==> config.mk <==
export PLATFORM = asap7
export DESIGN_NAME = regfile_wb_scheduler
export DESIGN_NICKNAME = d
export VERILOG_FILES = /design/src/rtl/regfile_wb_scheduler_pkg.sv /design/src/rtl/regfile_wb_scheduler_io_fifo.sv /design/src/rtl/regfile_wb_scheduler.sv
export SDC_FILE = /design/constraint.sdc
export NUM_CORES = 1
export LEC_CHECK = 0
export CAP_MARGIN = 10
export CORE_MARGIN = 1
export CORE_UTILIZATION = 57
export CORNER = BC
export DETAILED_ROUTE_END_ITERATION = 6
export DONT_BUFFER_PORTS = 1
export PLACE_DENSITY = 0.76
export SYNTH_ARGS = -nofsm -noshare
export SYNTH_HDL_FRONTEND = slang
export SYNTH_SLANG_ARGS = --single-unit
==> constraint.sdc <==
# times in ps, capacitances in fF
create_clock -name clock -period 190 [get_ports clock]
set_input_delay 19 -clock clock [delete_from_list [all_inputs] [get_ports clock]]
set_output_delay 19 -clock clock [all_outputs]
set_load 10 [all_outputs]
==> src/rtl/regfile_wb_scheduler_pkg.sv <==
// Shared register-file writeback definitions.
// Used by the scheduler top and by its IO write FIFO.
package regfile_wb_scheduler_pkg;

  localparam int REG_ADDR_W = 5;
  localparam int DATA_W     = 32;

  localparam logic [REG_ADDR_W-1:0] REG_ZERO = 5'd0;
  localparam logic [REG_ADDR_W-1:0] REG_RA   = 5'd31;

  // Owner of the register-file write slot in the current cycle.
  typedef enum logic [1:0] {
    SLOT_IDLE,
    SLOT_CORE,
    SLOT_IO,
    SLOT_FORCED
  } slot_e;

endpackage

==> src/rtl/regfile_wb_scheduler_io_fifo.sv <==
// Buffer for IO/debug register writes.
// Each entry has a live bit, and an accepted core write to the same register clears it.
module wb_io_fifo
  import regfile_wb_scheduler_pkg::*;
#(
  parameter int DEPTH = 4
) (
  input  logic                          clock,
  input  logic                          reset,
  input  logic                          i_push,
  input  logic [REG_ADDR_W-1:0]         i_waddr,
  input  logic [DATA_W-1:0]             i_wdata,
  input  logic                          i_pop,
  input  logic                          i_kill,
  input  logic [REG_ADDR_W-1:0]         i_kill_addr,
  input  logic [REG_ADDR_W-1:0]         i_rs_addr,
  input  logic [REG_ADDR_W-1:0]         i_rt_addr,
  output logic                          o_head_live,
  output logic [REG_ADDR_W-1:0]         o_head_waddr,
  output logic [DATA_W-1:0]             o_head_wdata,
  output logic [$clog2(DEPTH+1)-1:0]    o_count,
  output logic                          o_full,
  output logic                          o_empty,
  output logic [DEPTH-1:0]              o_match
);

  localparam int PTR_W = $clog2(DEPTH);
  localparam int CNT_W = $clog2(DEPTH+1);

  logic [REG_ADDR_W-1:0] r_waddr [DEPTH];
  logic [DATA_W-1:0]     r_wdata [DEPTH];
  logic [DEPTH-1:0]      r_live;
  logic [PTR_W-1:0]      r_wr_ptr;
  logic [PTR_W-1:0]      r_rd_ptr;
  logic [CNT_W-1:0]      r_count;
  logic [DEPTH-1:0]      w_live_next;

  // Kill first, then pop, then push: a same-cycle push to the killed register is newer.
  always_comb begin
    w_live_next = r_live;
    for (int i = 0; i < DEPTH; i++) begin
      if (i_kill && (r_waddr[i] == i_kill_addr)) w_live_next[i] = 1'b0;
    end
    if (i_pop)  w_live_next[r_rd_ptr] = 1'b0;
    if (i_push) w_live_next[r_wr_ptr] = 1'b1;
  end

  always_ff @(posedge clock) begin
    if (reset) begin
      r_wr_ptr <= '0;
      r_rd_ptr <= '0;
      r_count  <= '0;
      r_live   <= '0;
    end else begin
      if (i_push) begin
        r_waddr[r_wr_ptr] <= i_waddr;
        r_wdata[r_wr_ptr] <= i_wdata;
        r_wr_ptr          <= r_wr_ptr + 1'b1;
      end
      if (i_pop) r_rd_ptr <= r_rd_ptr + 1'b1;
      case ({i_push, i_pop})
        2'b10:   r_count <= r_count + 1'b1;
        2'b01:   r_count <= r_count - 1'b1;
        default: r_count <= r_count;
      endcase
      r_live <= w_live_next;
    end
  end

  always_comb begin
    for (int i = 0; i < DEPTH; i++) begin
      o_match[i] = r_live[i] && (r_waddr[i] != REG_ZERO) &&
                   ((r_waddr[i] == i_rs_addr) || (r_waddr[i] == i_rt_addr));
    end
  end

  assign o_head_live  = r_live[r_rd_ptr];
  assign o_head_waddr = r_waddr[r_rd_ptr];
  assign o_head_wdata = r_wdata[r_rd_ptr];
  assign o_count      = r_count;
  assign o_full       = (r_count == CNT_W'(DEPTH));
  assign o_empty      = (r_count == '0);

endmodule

==> src/rtl/regfile_wb_scheduler.sv <==
// Register-file write-port scheduler: the core writeback has priority and IO writes fill idle slots.
// If the FIFO head waits too long, the core is stalled for one cycle so the head can drain.
module regfile_wb_scheduler
  import regfile_wb_scheduler_pkg::*;
#(
  parameter int DEPTH        = 4,
  parameter int STARVE_LIMIT = 8
) (
  input  logic                          clock,
  input  logic                          reset,
  input  logic                          core_we,
  input  logic [REG_ADDR_W-1:0]         core_waddr,
  input  logic [DATA_W-1:0]             core_wdata,
  input  logic                          io_valid,
  output logic                          io_ready,
  input  logic [REG_ADDR_W-1:0]         io_waddr,
  input  logic [DATA_W-1:0]             io_wdata,
  input  logic [REG_ADDR_W-1:0]         rs_addr,
  input  logic [REG_ADDR_W-1:0]         rt_addr,
  output logic                          stall_core,
  output logic                          pending_hazard,
  output logic                          rf_we,
  output logic [REG_ADDR_W-1:0]         rf_waddr,
  output logic [DATA_W-1:0]             rf_wdata,
  output logic [$clog2(DEPTH+1)-1:0]    fifo_count
);

  localparam int STARVE_W = $clog2(STARVE_LIMIT+1);

  logic                  w_push;
  logic                  w_pop;
  logic                  w_core_win;
  logic                  w_full;
  logic                  w_empty;
  logic                  w_head_live;
  logic [REG_ADDR_W-1:0] w_head_waddr;
  logic [DATA_W-1:0]     w_head_wdata;
  logic [DEPTH-1:0]      w_match;
  slot_e                 w_slot;
  logic                  w_sel_live;
  logic [REG_ADDR_W-1:0] w_sel_addr;
  logic [DATA_W-1:0]     w_sel_data;

  logic [STARVE_W-1:0]   r_starve;
  logic                  r_rf_we;
  logic [REG_ADDR_W-1:0] r_rf_waddr;
  logic [DATA_W-1:0]     r_rf_wdata;

  wb_io_fifo #(.DEPTH(DEPTH)) u_fifo (
    .clock        (clock),
    .reset        (reset),
    .i_push       (w_push),
    .i_waddr      (io_waddr),
    .i_wdata      (io_wdata),
    .i_pop        (w_pop),
    .i_kill       (w_core_win),
    .i_kill_addr  (core_waddr),
    .i_rs_addr    (rs_addr),
    .i_rt_addr    (rt_addr),
    .o_head_live  (w_head_live),
    .o_head_waddr (w_head_waddr),
    .o_head_wdata (w_head_wdata),
    .o_count      (fifo_count),
    .o_full       (w_full),
    .o_empty      (w_empty),
    .o_match      (w_match)
  );

  always_comb begin
    w_slot = SLOT_IDLE;
    if (!w_empty && (r_starve == STARVE_W'(STARVE_LIMIT))) w_slot = SLOT_FORCED;
    else if (core_we)                                       w_slot = SLOT_CORE;
    else if (!w_empty)                                      w_slot = SLOT_IO;
  end

  always_comb begin
    w_sel_live = 1'b0;
    w_sel_addr = REG_ZERO;
    w_sel_data = '0;
    case (w_slot)
      SLOT_CORE: begin
        w_sel_live = 1'b1;
        w_sel_addr = core_waddr;
        w_sel_data = core_wdata;
      end
      SLOT_IO, SLOT_FORCED: begin
        w_sel_live = w_head_live;
        w_sel_addr = w_head_waddr;
        w_sel_data = w_head_wdata;
      end
      default: ;
    endcase
  end

  assign w_core_win = (w_slot == SLOT_CORE);
  assign w_pop      = (w_slot == SLOT_IO) || (w_slot == SLOT_FORCED);
  assign io_ready   = !w_full;
  assign w_push     = io_valid && io_ready;

  always_ff @(posedge clock) begin
    if (reset)                  r_starve <= '0;
    else if (w_empty || w_pop)  r_starve <= '0;
    else if (r_starve != STARVE_W'(STARVE_LIMIT)) r_starve <= r_starve + 1'b1;
  end

  // Address and data hold while the slot is idle; only the write enable drops.
  always_ff @(posedge clock) begin
    if (reset) begin
      r_rf_we    <= 1'b0;
      r_rf_waddr <= REG_ZERO;
      r_rf_wdata <= '0;
    end else begin
      r_rf_we <= w_sel_live && (w_sel_addr != REG_ZERO);
      if (w_slot != SLOT_IDLE) begin
        r_rf_waddr <= w_sel_addr;
        r_rf_wdata <= w_sel_data;
      end
    end
  end

  assign stall_core     = (w_slot == SLOT_FORCED);
  assign pending_hazard = |w_match;
  assign rf_we          = r_rf_we;
  assign rf_waddr       = r_rf_waddr;
  assign rf_wdata       = r_rf_wdata;

endmodule

==> results of run 1 <==
metal layers:
| layer | vias to the layer above | GRT usage, % |
|---|---|---|
| M5 | 0 | 2.511 |
| M4 | 142 | 2.574 |
| M1 | 4628 | - |
| M6 | 0 | 0 |
| M7 | - | 0 |
| M2 | 6594 | 28.21 |
| M3 | 998 | 25.37 |
layout by cell type, fill, tap and decap left out, drive strengths merged, types with 36 or more instances in the layout:
| cell type | synthesis | final |
|---|---|---|
| XNOR2 | 51 | 51 |
| AO21 | 151 | 151 |
| NOR2 | 77 | 77 |
| NAND2 | 83 | 83 |
| AND2 | 85 | 85 |
| OR3 | 38 | 38 |
| INV | 132 | 132 |
| OA21 | 36 | 36 |
| OA211 | 118 | 118 |
| BUF | 83 | 528 |
| DFFHQN | 203 | 203 |
critical path, delay by kind of cell (launching register included):
kind            cells  cell delay (ps)
compound gates      1               24
simple gates        2               48
xor+xnor            1               27
flops               1               49
buf+inv             1               14
state kept, by name, indices dropped and copies added (netlist names), named ones only:
| register | cells |
|---|---|
| u_fifo.r_wdata | 128 |
| u_fifo.r_rd_ptr | 2 |
| u_fifo.r_live | 4 |
| rf_we | 1 |
| u_fifo.o_count | 3 |
| u_fifo.r_waddr | 20 |
| r_starve | 4 |
| u_fifo.r_wr_ptr | 2 |
| rf_wdata | 32 |
| rf_waddr | 5 |
worst paths after layout:
kind	to	slack (ps)	cells past startpoint
max	pending_hazard	-66	5
min	u_fifo.r_live[2]$_SDFF_PP0_	3	4
max reg2reg	u_fifo.r_wdata[1][27]$_DFFE_PP_	-25	9
min reg2reg	u_fifo.r_wdata[2][25]$_DFFE_PP_	45	2
final cells by class:
class / instances / area (µm²)
inverters: 132 / 6.109
flip-flops and latches: 203 / 59.33
well taps: 116 / 3.383
clock buffers: 41 / 6.255
fillers: 937 / 51.02
multi-input cells: 716 / 78.57
repair buffers: 487 / 44.80
timing repair:
action,4_1_cts,5_1_grt
setup buffers,10,19
gates cloned,0,33
hold buffers,265,55
hold endpoints to repair,199,43
resized for setup,9,189
pin swaps,9,84
setup endpoints to repair,4,130
cell usage after synthesis, drive strengths merged:
cell type / n
OA21: 36
XNOR2: 51
INV: 132
OA211: 118
AO21: 151
AO31: 1
OR3: 38
AND3: 13
NOR2: 77
OA31: 1
AND4: 6
OR4: 4
AOI21: 1
DFFHQN: 203
NAND2: 83
OR2: 6
BUF: 83
XOR2: 16
AND5: 3
OAI21: 5
AND2: 85
NOR3: 2
AO32: 3
OR5: 9
AO221: 5
report_power, final:
group | internal, mW | leakage, nW | switching, mW
clock network | 0.827 | 5.33 | 0.586
logic | 1.52 | 106 | 1.22
registers | 2.36 | 32.6 | 0.303
stage by stage:
stage	instances	cell area (µm²)	setup TNS, ps	util, %	hold WS [ps]
2_1_floorplan	1132	145.9	0	-	22.58
3_3_place_gp	1273	153.1	0	61.39	18.72
3_5_place_dp	1273	153.1	0	61.39	18.53
4_1_cts	1588	179.7	-86.75	72.03	-32.88
5_1_grt	1695	198.4	-3663	79.55	-0.07226
6_report	1695	198.4	-3269	79.55	2.879
logic make-up (layout without fill, tap and decap cells):
kind of cell,Yosys count,count (layout),share of synthesized area [%]
buffers and inverters,215,660,9.313
flip-flops,203,203,40.61
AO/OA/AOI/OAI,321,321,22.59
AND/OR/NAND/NOR,326,328,20.12
XOR/XNOR,67,67,7.372
==> summary.txt, run 1 <==
Outcome
  • Outcome: finished with violations
  • Failing checks: negative setup slack

Worst setup path
  • Max FO, Critical Path: 4
  • Req. time, crit path: 171 ps
  • Crit end category: output port
  • Critical path startpoint: u_fifo.r_waddr[0][2]$_DFFE_PP_
  • Critical path type: reg2out
  • Critical path's slowest cell: DFFHQNx2
  • Arrival time worst endpoint: between 200 and 250 ps
  • Cell Chain, Critical Path: XNOR2x2, OR5x1, AO221x1, AND4x1, INVx3
  • CP peak stage delay: between 40 and 50 ps
  • Startpoint types: flip-flop
  • Reg2reg start: u_fifo.o_count[1]$_SDFFE_PP0P_

Clocking
  • Worst skew pair latency: 71 ps
  • Reg clk slew, reported paths: roughly 12 ps
  • CTS tree: done
  • CTS Buf Count: 24
  • CTS sink count: 203
  • Clock Tree Buf Depth: 3
  • Root Buffer Master: BUFx4
  • CTS H-Tree Depth: 1

STA
  • Worst slew pin tran: 98.80 ps
  • RSZ-0062 raised after global routing: true
  • Max Slew Vio Count: 0
  • Final Skew: 4.385 ps
  • Relative slew slack: 69.13%
  • Final Hold Viols: 0
  • Tmin final: 256.1 ps
  • Final setup margin: -66.08 ps
  • Period utilization: 134.8%
  • Final setup fails: 199
  • FMAX: 3.905 GHz

Final layout
  • Synth-to-Final Area Change: 36.15%
  • Nets: between 1,500 and 2,000
  • Ant diodes: 0
  • Layout cell share with drive strength beyond 1: 57.82%

Logic synthesis
  • Area leader, netlist: DFFHQNx1
  • Top area cells in the synthesized netlist: DFFHQNx1, OA211x2, AO21x1, XNOR2x2, AND2x2
  • Post-synth cell types: 34
  • Sequential area share after synthesis: around two fifths
  • Synth warn: 1
  • Synth Instances: 1,132
  • Mapped Avg Cell Area: between 0.1 and 0.15 µm²
  • Synth Net Count: ~1,200
  • Synthesized flop and latch total: around 200
  • Synth top area share: 40.61%
  • Synth Cell Area: 145.8 µm²

Die
  • Core Rows: 58
  • Die outline height: 17.99 µm
  • Floorplan core area: 249.5 µm²
  • Die footprint: 323.7 µm²
  • Die Wd: approximately 18 µm
  • Initial Util: 58.43%
  • Top Ports: 132

Power and ir drop
  • Tot Pwr: 6.803 mW
  • VDD IR-drop max: 0.01522 V
  • PwrDens: ~34,000 nW/µm²
  • P_leak: between 100 and 150 nW

Route
  • Vias/cell: 7.293
  • Pre-antenna DRT Iters: 4
  • # DRC: 0
  • Final WL: 4082 µm
  • DR top layer: M5
  • M3 wire len: 2092 µm
  • Wire length on M4: 498 µm
  • WL/cell: 2.408 µm
  • DRT iter0 DRCs: 292
  • M2 wire length: 1343 µm
  • Detail Route Antenna Nets: 0
  • Total number of vias: 12,360

Run
  • Max Cap Viol: 0

Hold path
  • Worst min path class: in2reg
  • Worst hold path startpoint: core_waddr[0]

Placed design
  • Placement Setup Slack: approximately 0.25 ps
  • RePlAce Congestion: about 0.57
  • Port buffer count: 0
  • Post-DP HPWL: 2048 µm

Global route
  • First-pass GRT wire length: between 5000 and 6000 µm
  • Largest net degree at the start of global routing: 46
  • Vias in the first global route: 10,440
  • All-Layer GR Usage: between 10% and 20%
  • GR Overflow Total: 0
No activity file was read; power rests on OpenSTA's default activity.
==> run 2, diff against run 1 <==
Settings changed: SETUP_SLACK_MARGIN set to 30.0, SYNTH_HIERARCHICAL set to 1, SYNTH_MINIMUM_KEEP_SIZE set to 0.
==> summary.txt, run 2 <==
Outcome
  • Outcome: finished with violations (unchanged)
  • Failing checks: negative setup slack (unchanged)

Die
  • Top Ports: 132 (unchanged)
  • Floorplan core area: 256.3 µm² (was 249.5 µm²)
  • Die outline height: 18.15 µm (was 17.99 µm)
  • Core Rows: 59 (was 58)
  • Die Wd: 18.15 µm (was 17.99 µm)
  • Die footprint: 329.4 µm² (was 323.7 µm²)
  • Initial Util: 58.00% (was 58.43%)

Placed design
  • RePlAce Congestion: 0.5670 (was 0.5730)
  • Post-DP HPWL: 2097 µm (was 2048 µm)
  • Port buffer count: 0 (unchanged)
  • Placement Setup Slack: -17.30 ps (was 0.2512 ps)
  • Cell Count Post-Placement: 1,298 (was 1,273)

Final layout
  • Ant diodes: 0 (unchanged)
  • Commonest non-fill, non-tap cell in the layout: BUFx2 (unchanged)
  • Storage element area: 59.49 µm² (was 59.33 µm²)
  • Area occupied by multi-input gates: 83.98 µm² (was 78.57 µm²)
  • Commonest cells after routing, fill and taps aside: BUFx2, AO21x1, DFFHQNx1 (was BUFx2, DFFHQNx1, AO21x1)
  • Number of flip-flops in the largest register: 128 (unchanged)
  • Synth-to-Final Area Change: 44.60% (was 36.15%)
  • Largest Register: u_fifo/r_wdata (was u_fifo.r_wdata)
  • Nets: 1,714 (was 1,652)
  • Fill count: 803 (was 937)
  • Fin cells: 1,760 (was 1,695)
  • Layout cell share with drive strength beyond 1: 58.83% (was 57.82%)

STA
  • Tmin final: 251.3 ps (was 256.1 ps)
  • Period utilization: 132.3% (was 134.8%)
  • Setup TNS: -7273 ps (was -3269 ps)
  • Worst slew pin tran: 98.76 ps (was 98.80 ps)
  • Max Slew Vio Count: 0 (unchanged)
  • Final Hold Viols: 0 (unchanged)
  • Final setup fails: 205 (was 199)
  • Final setup margin: -61.33 ps (was -66.08 ps)
  • Relative slew slack: 69.14% (was 69.13%)
  • FMAX: 3.979 GHz (was 3.905 GHz)
  • RSZ-0062 raised after global routing: true (unchanged)
  • Final Skew: 7.359 ps (was 4.385 ps)

Worst setup path
  • Critical path type: reg2out (unchanged)
  • Startpoint types: flip-flop (unchanged)
  • Critical path startpoint: u_fifo/r_waddr[2][3]$_DFFE_PP_ (was u_fifo.r_waddr[0][2]$_DFFE_PP_)
  • Crit end category: output port (unchanged)
  • Max FO, Critical Path: 5 (was 4)
  • Critical path's slowest cell: DFFHQNx2 (unchanged)
  • CP peak stage delay: 52 ps (was 49 ps)
  • Req. time, crit path: 171 ps (about the same)
  • Arrival time worst endpoint: 232 ps (was 237 ps)
  • Reg2reg start: u_fifo/o_count[1]$_SDFFE_PP0P_ (was u_fifo.o_count[1]$_SDFFE_PP0P_)
  • Cell Chain, Critical Path: XNOR2x2, OR5x1, AOI211x1, OR4x2 (was XNOR2x2, OR5x1, AO221x1, AND4x1, INVx3)

Power and ir drop
  • Internal power: 6.854 mW (was 4.698 mW)
  • P_leak: 154.0 nW (was 143.5 nW)
  • Clk pwr share: 13.8% (was 20.8%)
  • Sw Pwr: 3.721 mW (was 2.105 mW)
  • VDD IR-drop max: 0.02420 V (was 0.01522 V)
  • Net Sw Frac: 35.18% (was 30.94%)
  • Sequential fraction of design power: 35.4% (was 39.1%)
  • PwrDens: 49,190 nW/µm² (was 34,280 nW/µm²)
  • Combinational Power Share: 50.8% (was 40.1%)

Route
  • Pre-antenna DRT Iters: 5 (was 4)
  • WL/cell: 2.648 µm (was 2.408 µm)
  • Detail Route Antenna Nets: 0 (unchanged)
  • Vias/cell: 7.526 (was 7.293)
  • DRT iter0 DRCs: 288 (was 292)
  • Total number of vias: 13,250 (was 12,360)
  • Final WL: 4661 µm (was 4082 µm)
  • # DRC: 0 (unchanged)

Global route
  • First-pass GRT wire length: 6127 µm (was 5170 µm)
  • All-Layer GR Usage: 14.59% (was 12.09%)
  • Largest net degree at the start of global routing: 40 (was 46)
  • Vias in the first global route: 11,660 (was 10,440)
  • GR Overflow Total: 0 (unchanged)

Logic synthesis
  • Synth cell count leaders: AO21x1, DFFHQNx1, NOR2x1 (was DFFHQNx1, AO21x1, INVx1)
  • Area leader, netlist: DFFHQNx1 (unchanged)
  • Mapped Avg Cell Area: 0.1261 µm² (was 0.1288 µm²)
  • Synth Cell Area: 148.7 µm² (was 145.8 µm²)
  • Synth Net Count: 1,267 (was 1,220)
  • Synth Instances: 1,179 (was 1,132)
  • Top area cells in the synthesized netlist: DFFHQNx1, AO21x1, NOR2x1, OA211x2, XNOR2x2 (was DFFHQNx1, OA211x2, AO21x1, XNOR2x2, AND2x2)
  • Synth warn: 33 (was 1)
  • Sequential area share after synthesis: 39.82% (was 40.61%)
  • Top-count cell post-synth: AO21x1 (was DFFHQNx1)
  • Most used flip-flop cell after synthesis: DFFHQNx1 (unchanged)
  • Post-synth cell types: 35 (was 34)
  • Async SR Flop Fraction: 0% (unchanged)
  • Synth top area share: 39.82% (was 40.61%)
  • Synthesized flop and latch total: 203 (unchanged)

Run
  • Max Cap Viol: 0 (unchanged)

Hold path
  • Worst min path class: in2reg (unchanged)
  • Worst hold path startpoint: io_valid (was core_waddr[0])

Clocking
  • Worst skew pair latency: 73 ps (was 71 ps)
  • Root Buffer Master: BUFx4 (unchanged)
  • CTS Buf Count: 24 (unchanged)
  • Reg clk slew, reported paths: 13 ps (was 12 ps)
  • CTS tree: done (unchanged)
  • CTS H-Tree Depth: 1 (unchanged)
  • Clock Tree Buf Depth: 3 (unchanged)
  • CTS sink count: 203 (unchanged)
-- run 2: changes by cell type in the layout (fill, tap and decap cells not counted), moves of 39 or more --
cell | previous run | this run
NOR2x2 | 38 | 138
AO21x1 | 148 | 212
OA211x2 | 118 | 73
AND2x2 | 49 | 5
BUFx6f | 51 | 95
NAND2x1 | 79 | 40
-- run 2: repair_timing --
item,4_1_cts,5_1_grt
setup endpoints to repair,220,245
hold endpoints to repair,203,14
hold buffers,286,13
pin swaps,40,57
gates cloned,34,5
setup buffers,51,31
gates resized for setup,244,182
-- run 2: power groups by stage --
stage	Clock [mW]	Combinational (mW)	Sequential, mW
floorplan	0	3.68	3.43
detailed placement	0	3.89	3.62
finish	1.46	5.37	3.74
global route	1.50	5.50	3.76
global placement	0	3.85	3.61
CTS	1.43	4.66	3.63
-- run 2: worst paths after layout --
check,slack (ps),cells past startpoint,endpoint
max,-61,4,pending_hazard
min,2,5,u_fifo/r_wr_ptr[1]$_SDFFE_PP0P_
max reg2reg,-49,11,u_fifo/r_waddr[2][2]$_DFFE_PP_
min reg2reg,47,2,u_fifo/r_wdata[0][12]$_DFFE_PP_
-- run 2: logic make-up (layout without fill, tap and decap cells) --
| logic type | Yosys count | count (layout) | share of synthesized area (%) |
|---|---|---|---|
| simple gates | 326 | 327 | 19.66 |
| buf+inv | 230 | 692 | 9.807 |
| xor+xnor | 65 | 65 | 7.012 |
| compound gates | 355 | 355 | 23.70 |
| flops | 203 | 203 | 39.82 |
-- run 2: worst max-delay path, delay by kind of cell (launching register included) --
| family | cells | cell delay (ps) |
|---|---|---|
| flops | 1 | 52 |
| compound gates | 1 | 14 |
| xor+xnor | 1 | 25 |
| simple gates | 2 | 65 |
-- run 2: stage by stage --
step	hold slack (ps)	total power, mW	util, %	cell area [µm²]
finish	1.899	10.57	83.86	215.0
global route	0.3429	10.76	83.86	215.0
CTS	-10.18	9.723	79.00	202.5
detailed placement	22.44	7.510	61.12	156.7
global placement	22.28	7.465	61.12	156.7
floorplan	21.96	7.105	-	153.8
-- run 2: final cells by class --
cell class,count,area share (%)
clock buffer,41,2.970
clock inverter,1,0.05426
inverter,133,3.242
multi-input combinational,747,39.06
sequential,203,27.67
tap,118,1.601
timing repair buffer,516,25.34
timing repair inverter,1,0.05426
-- run 2: routing by layer --
layer / wire length [µm] / track usage (%) / up-vias
M7: 0 / 0 / -
M6: 2 / 0 / 0
M5: 208 / 2.667 / 2
M4: 584 / 3.504 / 202
M3: 2426 / 32.52 / 1169
M2: 1439 / 31.72 / 7085
M1: - / - / 4788
==> run 3, diff against run 2 <==
Settings changed: CORE_ASPECT_RATIO set to 0.9.
==> summary.txt, run 3 (same netlist as run 2, synthesis figures left out) <==
Outcome
  • Outcome: finished with violations (unchanged)
  • Failing checks: negative setup slack (unchanged)

Die
  • Floorplan core area: 256.4 µm² (was 256.3 µm²)
  • Top Ports: 132 (unchanged)
  • Die Wd: 19.02 µm (was 18.15 µm)
  • Die outline height: 17.32 µm (was 18.15 µm)
  • Core Rows: 56 (was 59)
  • Initial Util: 57.99% (was 58.00%)
  • Die footprint: 329.5 µm² (was 329.4 µm²)

Placed design
  • Port buffer count: 0 (unchanged)
  • RePlAce Congestion: 0.5830 (was 0.5670)
  • Post-DP HPWL: 2132 µm (was 2097 µm)

Worst setup path
  • Critical path's slowest cell: DFFHQNx2 (unchanged)
  • Critical path type: reg2out (unchanged)
  • Max FO, Critical Path: 4 (was 5)
  • Crit end category: output port (unchanged)
  • Reg2reg start: u_fifo/o_count[1]$_SDFFE_PP0P_ (unchanged)
  • WP depth: 4 (unchanged)
  • Reg2reg end: u_fifo/r_wdata[1][25]$_DFFE_PP_ (was u_fifo/r_waddr[2][2]$_DFFE_PP_)
  • CP peak stage delay: 51 ps (was 52 ps)
  • Cell Chain, Critical Path: BUFx3, AND5x2, AOI211x1, OR4x2 (was XNOR2x2, OR5x1, AOI211x1, OR4x2)
  • Startpoint types: flip-flop (unchanged)
  • Worst path bufs/invs: 1 (was 0)
  • Reg2reg path depth: 10 (was 11)
  • Critical Path End: pending_hazard (unchanged)
  • Req. time, crit path: 171 ps (about the same)
  • Arrival time worst endpoint: 229 ps (was 232 ps)
  • CP top delay family: simple AND/OR/NAND/NOR gates (unchanged)
  • Critical path startpoint: u_fifo/r_waddr[0][4]$_DFFE_PP_ (was u_fifo/r_waddr[2][3]$_DFFE_PP_)
  • Register-to-register setup slack: -28 ps (was -49 ps)

Clocking
  • CTS sink count: 203 (unchanged)
  • CTS tree: done (unchanged)
  • Reg clk slew, reported paths: 13 ps (about the same)
  • Root Buffer Master: BUFx4 (unchanged)
  • CTS Buf Count: 23 (was 24)
  • CTS H-Tree Depth: 1 (unchanged)
  • Worst skew pair latency: 70 ps (was 73 ps)
  • Clock Tree Buf Depth: 3 (unchanged)

Route
  • Final WL: 4533 µm (was 4661 µm)
  • # DRC: 0 (unchanged)
  • M2 wire length: 1465 µm (was 1439 µm)
  • Pre-antenna DRT Iters: 4 (was 5)
  • Detail Route Antenna Nets: 0 (unchanged)
  • Wire length on M4: 570 µm (was 584 µm)
  • DRT iter0 DRCs: 333 (was 288)
  • Vias/cell: 7.540 (was 7.526)
  • WL/cell: 2.614 µm (was 2.648 µm)
  • Total number of vias: 13,080 (was 13,250)
  • M3 wire len: 2324 µm (was 2426 µm)

STA
  • Final Skew: 4.691 ps (was 7.359 ps)
  • Tmin final: 247.8 ps (was 251.3 ps)
  • Final Hold Viols: 0 (unchanged)
  • Worst slew pin tran: 117.3 ps (was 98.76 ps)
  • FMAX: 4.036 GHz (was 3.979 GHz)
  • Final setup fails: 198 (was 205)
  • RSZ-0062 raised after global routing: true (unchanged)
  • Final setup margin: -57.79 ps (was -61.33 ps)
  • Max Slew Vio Count: 0 (unchanged)
  • Setup TNS: -3265 ps (was -7273 ps)
  • Period utilization: 130.4% (was 132.3%)
  • Relative slew slack: 63.35% (was 69.14%)

Power and ir drop
  • VDD IR-drop max: 0.01242 V (was 0.02420 V)
  • P_leak: 149.6 nW (was 154.0 nW)
  • PwrDens: 47,770 nW/µm² (was 49,190 nW/µm²)

Final layout
  • Synth-to-Final Area Change: 41.28% (was 44.60%)
  • Number of flip-flops in the largest register: 128 (unchanged)
  • Nets: 1,699 (was 1,714)
  • Ant diodes: 0 (unchanged)
  • Commonest non-fill, non-tap cell in the layout: BUFx2 (unchanged)
  • Layout cell share with drive strength beyond 1: 57.64% (was 58.83%)
  • Fill count: 864 (was 803)
  • Largest Register: u_fifo/r_wdata (unchanged)
  • Layout Utilization: 81.93% (was 83.86%)
  • Commonest cells after routing, fill and taps aside: BUFx2, AO21x1, DFFHQNx1 (unchanged)

Hold path
  • Worst hold path startpoint: io_wdata[13] (was io_valid)
  • Worst min path class: in2reg (unchanged)

Global route
  • GR Overflow Total: 0 (unchanged)
  • Largest net degree at the start of global routing: 39 (was 40)
  • Vias in the first global route: 11,660 (about the same)
  • First-pass GRT wire length: 6272 µm (was 6127 µm)
  • All-Layer GR Usage: 14.87% (was 14.59%)

Run
  • Max Cap Viol: 0 (unchanged)
## run 3: routing by layer
metal / GRT usage (%) / share of wire (%)
M2: 32.53 / 32
M3: 32.47 / 51
M4: 3.890 / 13
M5: 3.121 / 3.7
M6: 0 / 0.088
M7: 0 / 0.044
## run 3: how the worst min path moves through the flow
stage	endpoint	slack [ps]	depth (start not counted)
floorplan	u_fifo/r_wdata[0][10]$_DFFE_PP_	22	1
global placement	u_fifo/r_wdata[2][6]$_DFFE_PP_	22	1
detailed placement	u_fifo/r_wdata[0][10]$_DFFE_PP_	22	1
CTS	u_fifo/r_wdata[3][22]$_DFFE_PP_	0.03	5
global route	u_fifo/r_live[0]$_SDFF_PP0_	-0.9	4
finish	u_fifo/r_wdata[3][13]$_DFFE_PP_	2	5
## run 3: metrics by stage
step	hold slack, ps	area [µm²]	power, mW	std cells	setup slack [ps]
final	2.174	210.0	10.03	1734	-57.79
after global routing	-0.9319	210.0	10.22	1734	-62.77
after CTS	0.02502	201.1	9.426	1698	-53.89
after detailed placement	22.40	157.3	7.556	1304	-8.647
after global placement	22.18	157.3	7.514	1304	-8.202
after floorplan	21.96	153.8	7.105	1179	-33.83
## run 3: final cells by class
cell class	instances	area (µm²)	area share (%)
inverter	133	6.838	3.256
clock inverter	1	0.07290	0.03471
tap	112	3.266	1.555
timing repair buffer	502	51.98	24.75
sequential	203	59.53	28.34
clock buffer	35	4.768	2.270
timing repair inverter	1	0.1166	0.05553
multi-input combinational	747	83.47	39.74
## run 3: power breakdown
group | switching, mW | total [mW] | internal [mW]
clock | 0.564 | 1.17 | 0.607
combinational | 2.22 | 5.14 | 2.92
sequential | 0.818 | 3.72 | 2.91
total | 3.60 | 10.0 | 6.43
## run 3: tightest hold or removal path, cell delays in order
cell and delay (ps):
BUFx2 10, BUFx2 12, BUFx2 12, BUFx2 15, AO21x1 16
## run 3: repair_timing
item	CTS	global route
cloned	36	0
hold buffers	273	9
resized for setup	245	144
endpoints found under the setup margin	218	247
setup buffers	49	27
endpoints found under the hold margin	203	17
pin swaps	39	20
